File: config.mk
export PLATFORM = asap7
export DESIGN_NAME = min_max_leds
export DESIGN_NICKNAME = d
export VERILOG_FILES = /design/src/rtl/min_max_pkg.sv /design/src/rtl/min_max_decode.sv /design/src/rtl/min_max_leds.sv
export SDC_FILE = /design/constraint.sdc
export NUM_CORES = 1
export LEC_CHECK = 0
export BUFFER_PORTS_ARGS = -buffer_cell BUFx4_ASAP7_75t_R
export CAP_MARGIN = 30
export CORE_UTILIZATION = 35
export CORNER = BC
export DETAILED_ROUTE_END_ITERATION = 8
export SYNTH_ARGS = -nofsm -noshare
export SYNTH_HDL_FRONTEND = slang
export SYNTH_HIERARCHICAL = 1
export SYNTH_MINIMUM_KEEP_SIZE = 0
export SYNTH_SLANG_ARGS = --single-unit
File: constraint.sdc
# times in ps, capacitances in fF
create_clock -name clk_i -period 160 [get_ports clk_i]
set_input_delay 8 -clock clk_i [delete_from_list [all_inputs] [get_ports clk_i]]
set_output_delay 8 -clock clk_i [all_outputs]
set_load 1 [all_outputs]
File: src/rtl/min_max_pkg.sv
// Shared definitions for the min/max LED bar: command encodings, value/LED types, thermometer helper.
// Latency: n/a (package only).
// Backpressure: n/a.
package min_max_pkg;

    // Mode command encodings.
    localparam logic [1:0] COM_NORMAL = 2'b00;
    localparam logic [1:0] COM_LINEAR = 2'b01;
    localparam logic [1:0] COM_OFF    = 2'b10;
    localparam logic [1:0] COM_ON     = 2'b11;

    // Default build width.
    // Modules parameterised to other widths size their own vectors from VALSIZE.
    localparam int VALSIZE_DEF = 4;
    localparam int NLEDS_DEF   = 1 << VALSIZE_DEF;

    typedef logic [VALSIZE_DEF-1:0] value_t;
    typedef logic [NLEDS_DEF-1:0]   leds_t;

    // Bits 0..value set, all higher bits clear.
    function automatic leds_t thermometer(input value_t value);
        leds_t t;
        for (int i = 0; i < NLEDS_DEF; i++) begin
            t[i] = (i <= int'(value));
        end
        return t;
    endfunction

endpackage

File: src/rtl/min_max_decode.sv
// Combinational LED pattern for one set of inputs (window + osc tail, linear bar, all off, all on).
// Latency: 0 cycles, purely combinational.
// Backpressure: none; output follows inputs.
// Ports: com_i mode, min_i/max_i window, val_i value, osc_i tail blink level, leds_o pattern.
module min_max_decode
    import min_max_pkg::*;
#(
    parameter int VALSIZE = VALSIZE_DEF
) (
    input  logic [1:0]              com_i,
    input  logic [VALSIZE-1:0]      min_i,
    input  logic [VALSIZE-1:0]      max_i,
    input  logic [VALSIZE-1:0]      val_i,
    input  logic                    osc_i,
    output logic [(1<<VALSIZE)-1:0] leds_o
);

    localparam int NLEDS = 1 << VALSIZE;

    // Same rule as the package thermometer, sized to this instance's width.
    function automatic logic [NLEDS-1:0] therm(input logic [VALSIZE-1:0] v);
        logic [NLEDS-1:0] t;
        for (int i = 0; i < NLEDS; i++) begin
            t[i] = (i <= int'(v));
        end
        return t;
    endfunction

    logic [NLEDS-1:0] therm_val;
    logic [NLEDS-1:0] therm_max;
    logic [NLEDS-1:0] below_min;
    logic [NLEDS-1:0] on_mask;
    logic [NLEDS-1:0] tail_mask;
    logic             in_window;

    always_comb begin
        therm_val = therm(val_i);
        therm_max = therm(max_i);
        // LEDs strictly below min.
        // min = 0 has no such LEDs, so that case is forced to zero.
        // Otherwise therm(min-1) would wrap to all ones.
        below_min = (min_i == '0) ? '0 : therm(min_i - VALSIZE'(1));
        on_mask   = therm_val & ~below_min;
        tail_mask = therm_max & ~therm_val;
        // An empty window (min > max) can never contain val, so it falls out as all-off.
        in_window = (min_i <= val_i) && (val_i <= max_i);

        leds_o = '0;
        case (com_i)
            COM_NORMAL: leds_o = in_window ? (on_mask | (osc_i ? tail_mask : '0)) : '0;
            COM_LINEAR: leds_o = therm_val;
            COM_OFF:    leds_o = '0;
            COM_ON:     leds_o = '1;
            default:    leds_o = '0;
        endcase
    end

endmodule

File: src/rtl/min_max_leds.sv
// LED bar driver: registers the decoded min/max/value pattern onto the board LEDs.
// Latency: 1 cycle (inputs at edge k appear on leds_o right after edge k).
// Backpressure: none; inputs sampled every cycle.
// Ports: clk_i, rst_ni (sync, active low), com_i, max_i, min_i, osc_i, val_i in; leds_o out.
module min_max_leds
    import min_max_pkg::*;
#(
    parameter int VALSIZE = VALSIZE_DEF
) (
    input  logic                    clk_i,
    input  logic                    rst_ni,
    input  logic [1:0]              com_i,
    input  logic [VALSIZE-1:0]      max_i,
    input  logic [VALSIZE-1:0]      min_i,
    input  logic                    osc_i,
    input  logic [VALSIZE-1:0]      val_i,
    output logic [(1<<VALSIZE)-1:0] leds_o
);

    localparam int NLEDS = 1 << VALSIZE;

    logic [NLEDS-1:0] leds_d;
    logic [NLEDS-1:0] leds_q;

    min_max_decode #(
        .VALSIZE (VALSIZE)
    ) u_decode (
        .com_i  (com_i),
        .min_i  (min_i),
        .max_i  (max_i),
        .val_i  (val_i),
        .osc_i  (osc_i),
        .leds_o (leds_d)
    );

    always_ff @(posedge clk_i) begin
        if (!rst_ni) begin
            leds_q <= '0;
        end else begin
            leds_q <= leds_d;
        end
    end

    assign leds_o = leds_q;

endmodule

==> run_results.csv, run 1 <==
group,metric,value,unit
placed_design,dpl-instance-area,28.6,um^2
cells_and_area,largest_register_ffs,16,
global_route,grt_pass1_vias,1706,
critical_path,criticalPathCategory,"in -> reg",
synthesis,synth_fp_nets,218,
cells_and_area,fillers,342,
cells_and_area,final_nets,261,
power_and_ir_drop,power_leakage,18.6,nW
sta,slew_violations,0,
global_route,grt_pass1_wl,794,um
critical_path,slowest_delay,36,ps
sta,slew_headroom,0.868,
critical_path,worstPathRequired,189,ps
critical_path,cp_top_family,"compound AO/OA/AOI/OAI gates",
clocking,post_cts_resized,0,
drt,antenna_left,0,
critical_path,end_kind,"register",
sta,setup_tns,0,ps
power_and_ir_drop,powerDensity,14500,mW/mm^2
critical_path,slowest_stage,"OR3x2",
power_and_ir_drop,fin_total_pwr,0.418,mW
power_and_ir_drop,clock_power_share,0.162,
sta,fin_worst_hold_slack,7.68,ps
cells_and_area,antenna_cells,0,
sta,setup_ws,31.0,ps
synthesis,yosys_warnings,33,
clocking,htree_levels,1,
synthesis,ys_ff_latch,16,
global_route,grt_max_degree,17,
placed_design,gp_congestion,0.504,
critical_path,crit_arrival,158,ps
drt,route.detailed.drc,0,
cells_and_area,syn2layout_area_growth,23.6,%
floorplan,die_w,10.2,um
synthesis,synthFlopType,"DFFHQNx1",
clocking,root_buffer,"BUFx2",
sta,worst_slew_pin_slew,42.4,ps
placed_design,dp_slack,-1.30,ps
critical_path,critical_path.startpoint,"val_i[3]",
clocking,cts-buffers-inserted,3,
critical_path,start_kind,"primary input",
cells_and_area,drive_above_1_share,0.500,
placed_design,hpwl,393,um
sta,layout_worst_path_cycle_share,0.806,
power_and_ir_drop,seqPwrFrac,0.385,
critical_path,cp_max_fo,15,
power_and_ir_drop,p_sw_frac,0.312,
sta,finalSetupViolCount,0,
drt,detail_route.vias_per_cell,6.49,
floorplan,dieArea,103,um^2
critical_path,cp_num_buf_inv,2,
status,status,"completed",
floorplan,initial_utilization,0.368,
synthesis,synth_cell_types,32,
floorplan,fp.dieH,10.2,um
synthesis,synth-async-reset-ratio,0,
clocking,post_cts.repair.setup_buffers,0,
clocking,clkSinkCount,16,
sta,grt_setup_unrepaired,"no",
synthesis,seq_area_frac_synth,0.200,
cells_and_area,final_core_util,0.454,
sta,min_period,129,ps
drt,wl_per_cell,1.62,um
synthesis,syn_inst,201,
global_route,grt_overflow,0,
power_and_ir_drop,p_comb_frac,0.453,
floorplan,num_io_pins,33,
sta,hold_viol,0,
drt,drt_iter0_markers,72,
drt,first_pass_iters,2,
power_and_ir_drop,vdd_ir_drop_max,2430,uV
floorplan,core_area,63.4,um^2
global_route,grt_usage,0.0599,
cells_and_area,final_cells,300,
clocking,hold_buffers,0,
cells_and_area,design_area,28.8,um^2
power_and_ir_drop,internal-power,0.287,mW
placed_design,port-buffer-count,32,
hold_path,hold_path_class,"in -> reg",
critical_path,crit_chain,"BUFx4 > BUFx3 > AO22x1 > OR3x2 > AO32x1 > AND2x4",
placed_design,dpl.cell_count,297,
clocking,cts_tree,"built",
sta,max_freq,7750,MHz
clocking,cts.clk_slew.worst_paths,18,ps
drt,vias,1947,
floorplan,num_rows,29,
flow_run,drv_cap,0,
synthesis,avgSynthCellArea,0.116,um^2
synthesis,syn_area,23.3,um^2
power_and_ir_drop,power.switching,0.130,mW
clocking,cts_buffer_depth,2,
drt,routed_wl,486,um
hold_path,worstHoldStart,"rst_ni",
[area by class of cell]
type | instances | area [um^2] | area share
Clock buffer | 3 | 0.219 | 0.00759
Inverter | 26 | 1.20 | 0.0415
Multi-Input combinational cell | 139 | 15.0 | 0.520
Sequential cell | 16 | 4.67 | 0.162
Tap cell | 58 | 1.69 | 0.0587
Timing Repair Buffer | 58 | 6.07 | 0.211
[power groups by stage]
stage / registers (mW) / logic, mW / clock network, mW
2_1_floorplan: 0.166 / 0.140 / 0
3_3_place_gp: 0.166 / 0.189 / 0
3_5_place_dp: 0.166 / 0.189 / 0
4_1_cts: 0.161 / 0.189 / 0.0690
5_1_grt: 0.161 / 0.197 / 0.0730
6_report: 0.161 / 0.189 / 0.0676
[final timing paths]
kind / end / slack, ps / cells past startpoint
hold / removal: leds_o[9] / 8 / 2
setup / recovery: leds_o[12] / 31 / 6
[metal layers]
layer  GRT usage  up-vias  part of all wire  routed length (um)
M7             0        -                 0                   0
M6             0        0                 0                   0
M5        0.0181        0             0.027                  13
M4        0.0137       13              0.11                  52
M3         0.113      124              0.46                 222
M2         0.146     1010              0.41                 197
M1             -      800                 -                   -
[layout by cell type (no fill, tap or decap), types with 11 or more instances in the layout]
cell type  instances
BUFx3             17
AND3x1            12
OA21x2            14
AND2x4            11
AO21x1            14
AO32x1            16
INVx1             24
DFFHQNx1          16
BUFx4             32
[cell families after synthesis]
group | Yosys count | synth area share
buffers and inverters | 46 | 0.158
AOI/OAI and AO/OA | 67 | 0.335
and+or+nand+nor | 72 | 0.308
DFF | 16 | 0.200
[Yosys cell counts (all sizes together) (5+ instances only)]
library cell  number  share of area
AO32              16          0.080
BUF               20           0.11
DFFHQN            16           0.20
OR2                9          0.034
AND2              20           0.10
AO21              14          0.053
OA211              9          0.045
NOR2               5          0.019
OR3                9          0.034
INV               26          0.051
NAND2              7          0.026
AND3              12          0.045
OA21              14          0.061
Note: power is estimated with default switching activity, not from simulation.
==> run 2: changes to the inputs <==
==> constraint.sdc (replaced) <==
# times in ps, capacitances in fF
create_clock -name clk_i -period 130 [get_ports clk_i]
set_input_delay 6.5 -clock clk_i [delete_from_list [all_inputs] [get_ports clk_i]]
set_output_delay 6.5 -clock clk_i [all_outputs]
set_load 1 [all_outputs]
==> run_results.csv, run 2 (synthesis results as in run 1) <==
group,metric,value,unit
sta,slew_headroom,0.871,
sta,hold_viol,0,
floorplan,core_area,63.4,um^2
placed_design,hpwl,421,um
global_route,grt_usage,0.0628,
global_route,grt_max_degree,17,
critical_path,start_kind,"primary input",
cells_and_area,seq_area,4.67,um^2
global_route,grt_pass1_vias,1827,
power_and_ir_drop,powerDensity,18100,mW/mm^2
clocking,cts_tree,"built",
drt,wl_m3,245,um
hold_path,hold_path_class,"in -> reg",
drt,topRoutingLayerUsed,"M5",
critical_path,cp_max_fo,16,
cells_and_area,multiInputGateArea,15.2,um^2
cells_and_area,design_area,30.7,um^2
drt,m2_length,198,um
clocking,hold_buffers,0,
power_and_ir_drop,power_leakage,20.2,nW
cells_and_area,largest_register_ffs,16,
floorplan,die_w,10.2,um
sta,setup_ws,5.83,ps
cells_and_area,syn2layout_area_growth,31.8,%
sta,min_period,124,ps
drt,wl_per_cell,1.58,um
sta,finalSetupViolCount,0,
cells_and_area,fillers,339,
flow_run,drv_cap,0,
clocking,post_cts_resized,0,
clocking,cts.clk_slew.worst_paths,20,ps
hold_path,worstHoldStart,"rst_ni",
floorplan,initial_utilization,0.368,
drt,vias,1961,
global_route,grt_overflow,0,
power_and_ir_drop,vdd_ir_drop_max,4070,uV
status,status,"completed",
clocking,cts_buffer_depth,2,
drt,detail_route.vias_per_cell,6.15,
clocking,post_cts.repair.setup_buffers,0,
power_and_ir_drop,seqPwrFrac,0.356,
drt,drt_iter0_markers,33,
sta,grt_setup_unrepaired,"no",
clocking,root_buffer,"BUFx2",
floorplan,num_rows,29,
placed_design,gp_congestion,0.529,
cells_and_area,final_nets,279,
drt,routed_wl,505,um
power_and_ir_drop,fin_total_pwr,0.555,mW
drt,first_pass_iters,3,
cells_and_area,drive_above_1_share,0.548,
critical_path,worstPathRequired,154,ps
critical_path,criticalPathCategory,"in -> reg",
drt,wl_m4,54,um
global_route,grt_pass1_wl,836,um
cells_and_area,mostFrequentLayoutCell,"BUFx3",
clocking,htree_levels,1,
sta,worst_slew_pin_slew,41.1,ps
placed_design,port-buffer-count,32,
power_and_ir_drop,internal-power,0.387,mW
drt,route.detailed.drc,0,
placed_design,dpl-instance-area,30.4,um^2
clocking,clkSinkCount,16,
cells_and_area,final_cell_mix,"BUFx3, BUFx4, INVx1, DFFHQNx1, AO32x1",
critical_path,critical_path.startpoint,"val_i[3]",
placed_design,dp_slack,-32.0,ps
drt,antenna_left,0,
sta,max_freq,8050,MHz
power_and_ir_drop,power.switching,0.169,mW
cells_and_area,antenna_cells,0,
floorplan,dieArea,103,um^2
critical_path,end_kind,"register",
floorplan,num_io_pins,33,
sta,slew_violations,0,
power_and_ir_drop,p_comb_frac,0.455,
power_and_ir_drop,p_sw_frac,0.304,
floorplan,fp.dieH,10.2,um
clocking,cts-buffers-inserted,3,
critical_path,crit_arrival,148,ps
power_and_ir_drop,clock_power_share,0.189,
sta,layout_worst_path_cycle_share,0.955,
==> run 2: layout make-up <==
class / instances / share of cell area
Clock buffer: 4 / 0.0109
Tap cell: 58 / 0.0550
Timing Repair Buffer: 76 / 0.249
Sequential cell: 16 / 0.152
Multi-Input combinational cell: 139 / 0.493
Inverter: 26 / 0.0403
==> run 2: power by group through the flow <==
stage | Clock (mW) | Combinational [mW] | Sequential (mW)
5_1_grt | 0.112 | 0.263 | 0.198
3_3_place_gp | 0 | 0.253 | 0.204
3_5_place_dp | 0 | 0.253 | 0.204
4_1_cts | 0.106 | 0.253 | 0.198
2_1_floorplan | 0 | 0.183 | 0.204
6_report | 0.105 | 0.253 | 0.198
==> run 2: path summary, 6_finish.rpt <==
path	end	slack [ps]	cells past startpoint
max	leds_o[11]	6	7
min	leds_o[6]	2	2
==> run 2: stage by stage <==
stage | setup TNS, ps | hold WS [ps] | cells | util
detailed placement | -443 | 37.8 | 315 | 0.479
floorplan | -79.5 | 8.65 | 201 | -
finish | 0 | 2.01 | 319 | 0.485
global route | 0 | 1.61 | 319 | 0.485
CTS | 0 | 1.48 | 319 | 0.485
global placement | -438 | 38.0 | 315 | 0.479
==> run 2: worst max-delay path, cell delays in order <==
cell	delay [ps]
BUFx4	21
BUFx6f	16
INVx6	5
AO211x2	19
OA31x2	36
AO32x1	27
AND2x4	15
==> run 2: per-layer routing <==
metal | GRT usage | up-vias
M1 | - | 837
M4 | 0.0189 | 9
M3 | 0.124 | 111
M7 | 0 | -
M5 | 0.0122 | 0
M2 | 0.148 | 1004
M6 | 0 | 0
==> run 3: changes to the inputs <==
--- a/config.mk
+++ b/config.mk
@@ -5,6 +5,7 @@
 export SDC_FILE = /design/constraint.sdc
 export NUM_CORES = 1
 export LEC_CHECK = 0
+export ABC_AREA = 1
 export BUFFER_PORTS_ARGS = -buffer_cell BUFx4_ASAP7_75t_R
 export CAP_MARGIN = 30
 export CORE_UTILIZATION = 35
==> run_results.csv, run 3 <==
group,metric,value,unit
status,status,"completed",
clocking,htree_levels,1,
clocking,cts-buffers-inserted,3,
hold_path,worstHoldStart,"rst_ni",
global_route,grt_pass1_vias,1789,
cells_and_area,design_area,32.2,um^2
synthesis,synth_cell_types,29,
floorplan,num_io_pins,33,
power_and_ir_drop,clock_power_share,0.183,
synthesis,synth.most_common_cell,"INVx1",
drt,m2_length,192,um
power_and_ir_drop,power.switching,0.196,mW
synthesis,avgSynthCellArea,0.114,um^2
floorplan,core_area,67.4,um^2
global_route,grt_max_degree,17,
power_and_ir_drop,internal-power,0.385,mW
critical_path,critical_path.startpoint,"val_i[2]",
cells_and_area,mostFrequentLayoutCell,"BUFx3",
power_and_ir_drop,fin_total_pwr,0.581,mW
cells_and_area,syn2layout_area_growth,31.4,%
hold_path,hold-path-endpoint,"leds_o[5]",
cells_and_area,final_core_util,0.478,
synthesis,yosys_warnings,33,
sta,grt_setup_unrepaired,"no",
power_and_ir_drop,seqPwrFrac,0.342,
critical_path,criticalPathCategory,"in -> reg",
drt,detail_route.vias_per_cell,5.32,
synthesis,synth_fp_nets,232,
floorplan,num_rows,30,
synthesis,syn_inst,215,
cells_and_area,final_cell_mix,"BUFx3, BUFx4, INVx1, OAI21x1, NAND2x1",
critical_path,crit_arrival,139,ps
hold_path,hold_path_class,"in -> reg",
floorplan,die_w,10.4,um
power_and_ir_drop,vdd_ir_drop_max,4100,uV
synthesis,syn_area,24.5,um^2
drt,wl_m4,29,um
synthesis,yosys-top-cells-count,"INVx1, OAI21x1, NAND2x1",
drt,wl_per_cell,1.30,um
clocking,hold_buffers,0,
clocking,post_cts.repair.setup_buffers,0,
drt,first_pass_iters,2,
floorplan,fp.dieH,10.4,um
global_route,grt_pass1_wl,784,um
drt,drt_iter0_markers,27,
critical_path,worstPathRequired,160,ps
critical_path,slowest_stage,"BUFx4",
clocking,cts_buffer_depth,2,
power_and_ir_drop,power_leakage,20.6,nW
drt,vias,1840,
cells_and_area,drive_above_1_share,0.448,
placed_design,port-buffer-count,32,
sta,worst_slew_pin_slew,45.1,ps
clocking,root_buffer,"BUFx2",
cells_and_area,antenna_cells,0,
drt,route.detailed.drc,0,
sta,slew_headroom,0.859,
clocking,cts.clk_slew.worst_paths,20,ps
sta,slew_violations,0,
floorplan,initial_utilization,0.364,
sta,setup_ws,21.7,ps
cells_and_area,largest_register_ffs,16,
placed_design,gp_congestion,0.517,
sta,max_freq,9230,MHz
placed_design,hpwl,415,um
critical_path,cp_max_fo,5,
drt,antenna_left,0,
synthesis,synth.area.top_cells,"DFFHQNx1, OAI21x1, NAND2x1",
power_and_ir_drop,p_sw_frac,0.338,
synthesis,synth-async-reset-ratio,0,
sta,min_period,108,ps
placed_design,dp_slack,-13.8,ps
critical_path,crit_chain,"BUFx4 > BUFx3 > NAND2x2 > INVx2 > OA21x2 > INVx1 > OAI21x1 > INVx1 > OAI21x1 > AND2x4",
power_and_ir_drop,powerDensity,18100,mW/mm^2
global_route,grt_usage,0.0555,
drt,routed_wl,451,um
clocking,post_cts_resized,0,
critical_path,start_kind,"primary input",
drt,wl_m3,215,um
critical_path,end_kind,"register",
clocking,cts_tree,"built",
floorplan,dieArea,107,um^2
cells_and_area,final_nets,304,
hold_path,holdPathStages,2,
sta,layout_worst_path_cycle_share,0.833,
synthesis,ys_ff_latch,16,
power_and_ir_drop,p_comb_frac,0.475,
sta,finalSetupViolCount,0,
flow_run,drv_cap,0,
synthesis,seq_area_frac_synth,0.190,
global_route,grt_overflow,0,
critical_path,slowest_delay,20,ps
placed_design,dpl-instance-area,31.9,um^2
clocking,clkSinkCount,16,
cells_and_area,final_cells,346,
synthesis,synth_area_leader_cell,"DFFHQNx1",
sta,hold_viol,0,
synthesis,netlist.area_leader.share,0.190,
placed_design,dpl.cell_count,342,
synthesis,synthFlopType,"DFFHQNx1",
-- run 3: changes by cell type in the layout (fill, tap and decap cells not counted), sizes merged, moves of 5 or more --
cell and change:
OAI21 +24, AO21 +6, NOR2 +18, OR2 -8, AOI22 +7, AO32 -16
NAND2 +22, OA211 -9, INV +14, OR3 -9, AND3 -10, OA21 -5
-- run 3: logic make-up (layout without fill, tap and decap cells) --
| group | Yosys count | after routing | share of synthesized area |
|---|---|---|---|
| simple gates | 79 | 79 | 0.325 |
| compound gates | 69 | 69 | 0.312 |
| buf+inv | 51 | 122 | 0.172 |
| flops | 16 | 16 | 0.190 |
-- run 3: final cells by class --
class / instances / area (um^2)
repair buffers: 78 / 7.64
flip-flops and latches: 16 / 4.67
fillers: 385 / 35.2
clock buffers: 4 / 0.335
inverters: 40 / 2.07
well taps: 60 / 1.75
multi-input cells: 148 / 15.7
-- run 3: worst max-delay path, delay by kind of cell --
kind | cells | cell delay [ps]
buffers and inverters | 5 | 66
AOI/OAI and AO/OA | 3 | 35
and+or+nand+nor | 2 | 29
-- run 3: power by group through the flow --
stage               clock, mW  combinational (mW)  sequential (mW)
finish                  0.106               0.276            0.199
global route            0.113               0.289            0.199
CTS                     0.108               0.278            0.199
detailed placement          0               0.278            0.205
global placement            0               0.277            0.205
floorplan                   0               0.196            0.205
-- run 3: per-stage QoR --
step	setup TNS, ps	hold WS [ps]
floorplan	-23.1	8.65
detailed placement	-188	38.3
CTS	0	1.59
global route	0	2.05
finish	0	1.81
global placement	-173	38.3
-- run 3: routing by layer --
layer,global-route usage,vias up,share of wire
M3,0.106,60,0.48
M7,0,-,0
M4,0.0134,13,0.064
M1,-,823,-
M6,0,0,0
M5,0.0166,0,0.029
M2,0.133,944,0.43
-- run 3: how the worst max path moves through the flow --
stage | to | slack [ps]
2_1_floorplan | leds_o[5] | -3
3_3_place_gp | leds_o[9] | -14
3_5_place_dp | leds_o[9] | -14
4_1_cts | leds_o[9] | 23
5_1_grt | leds_o[9] | 19
6_report | leds_o[9] | 22
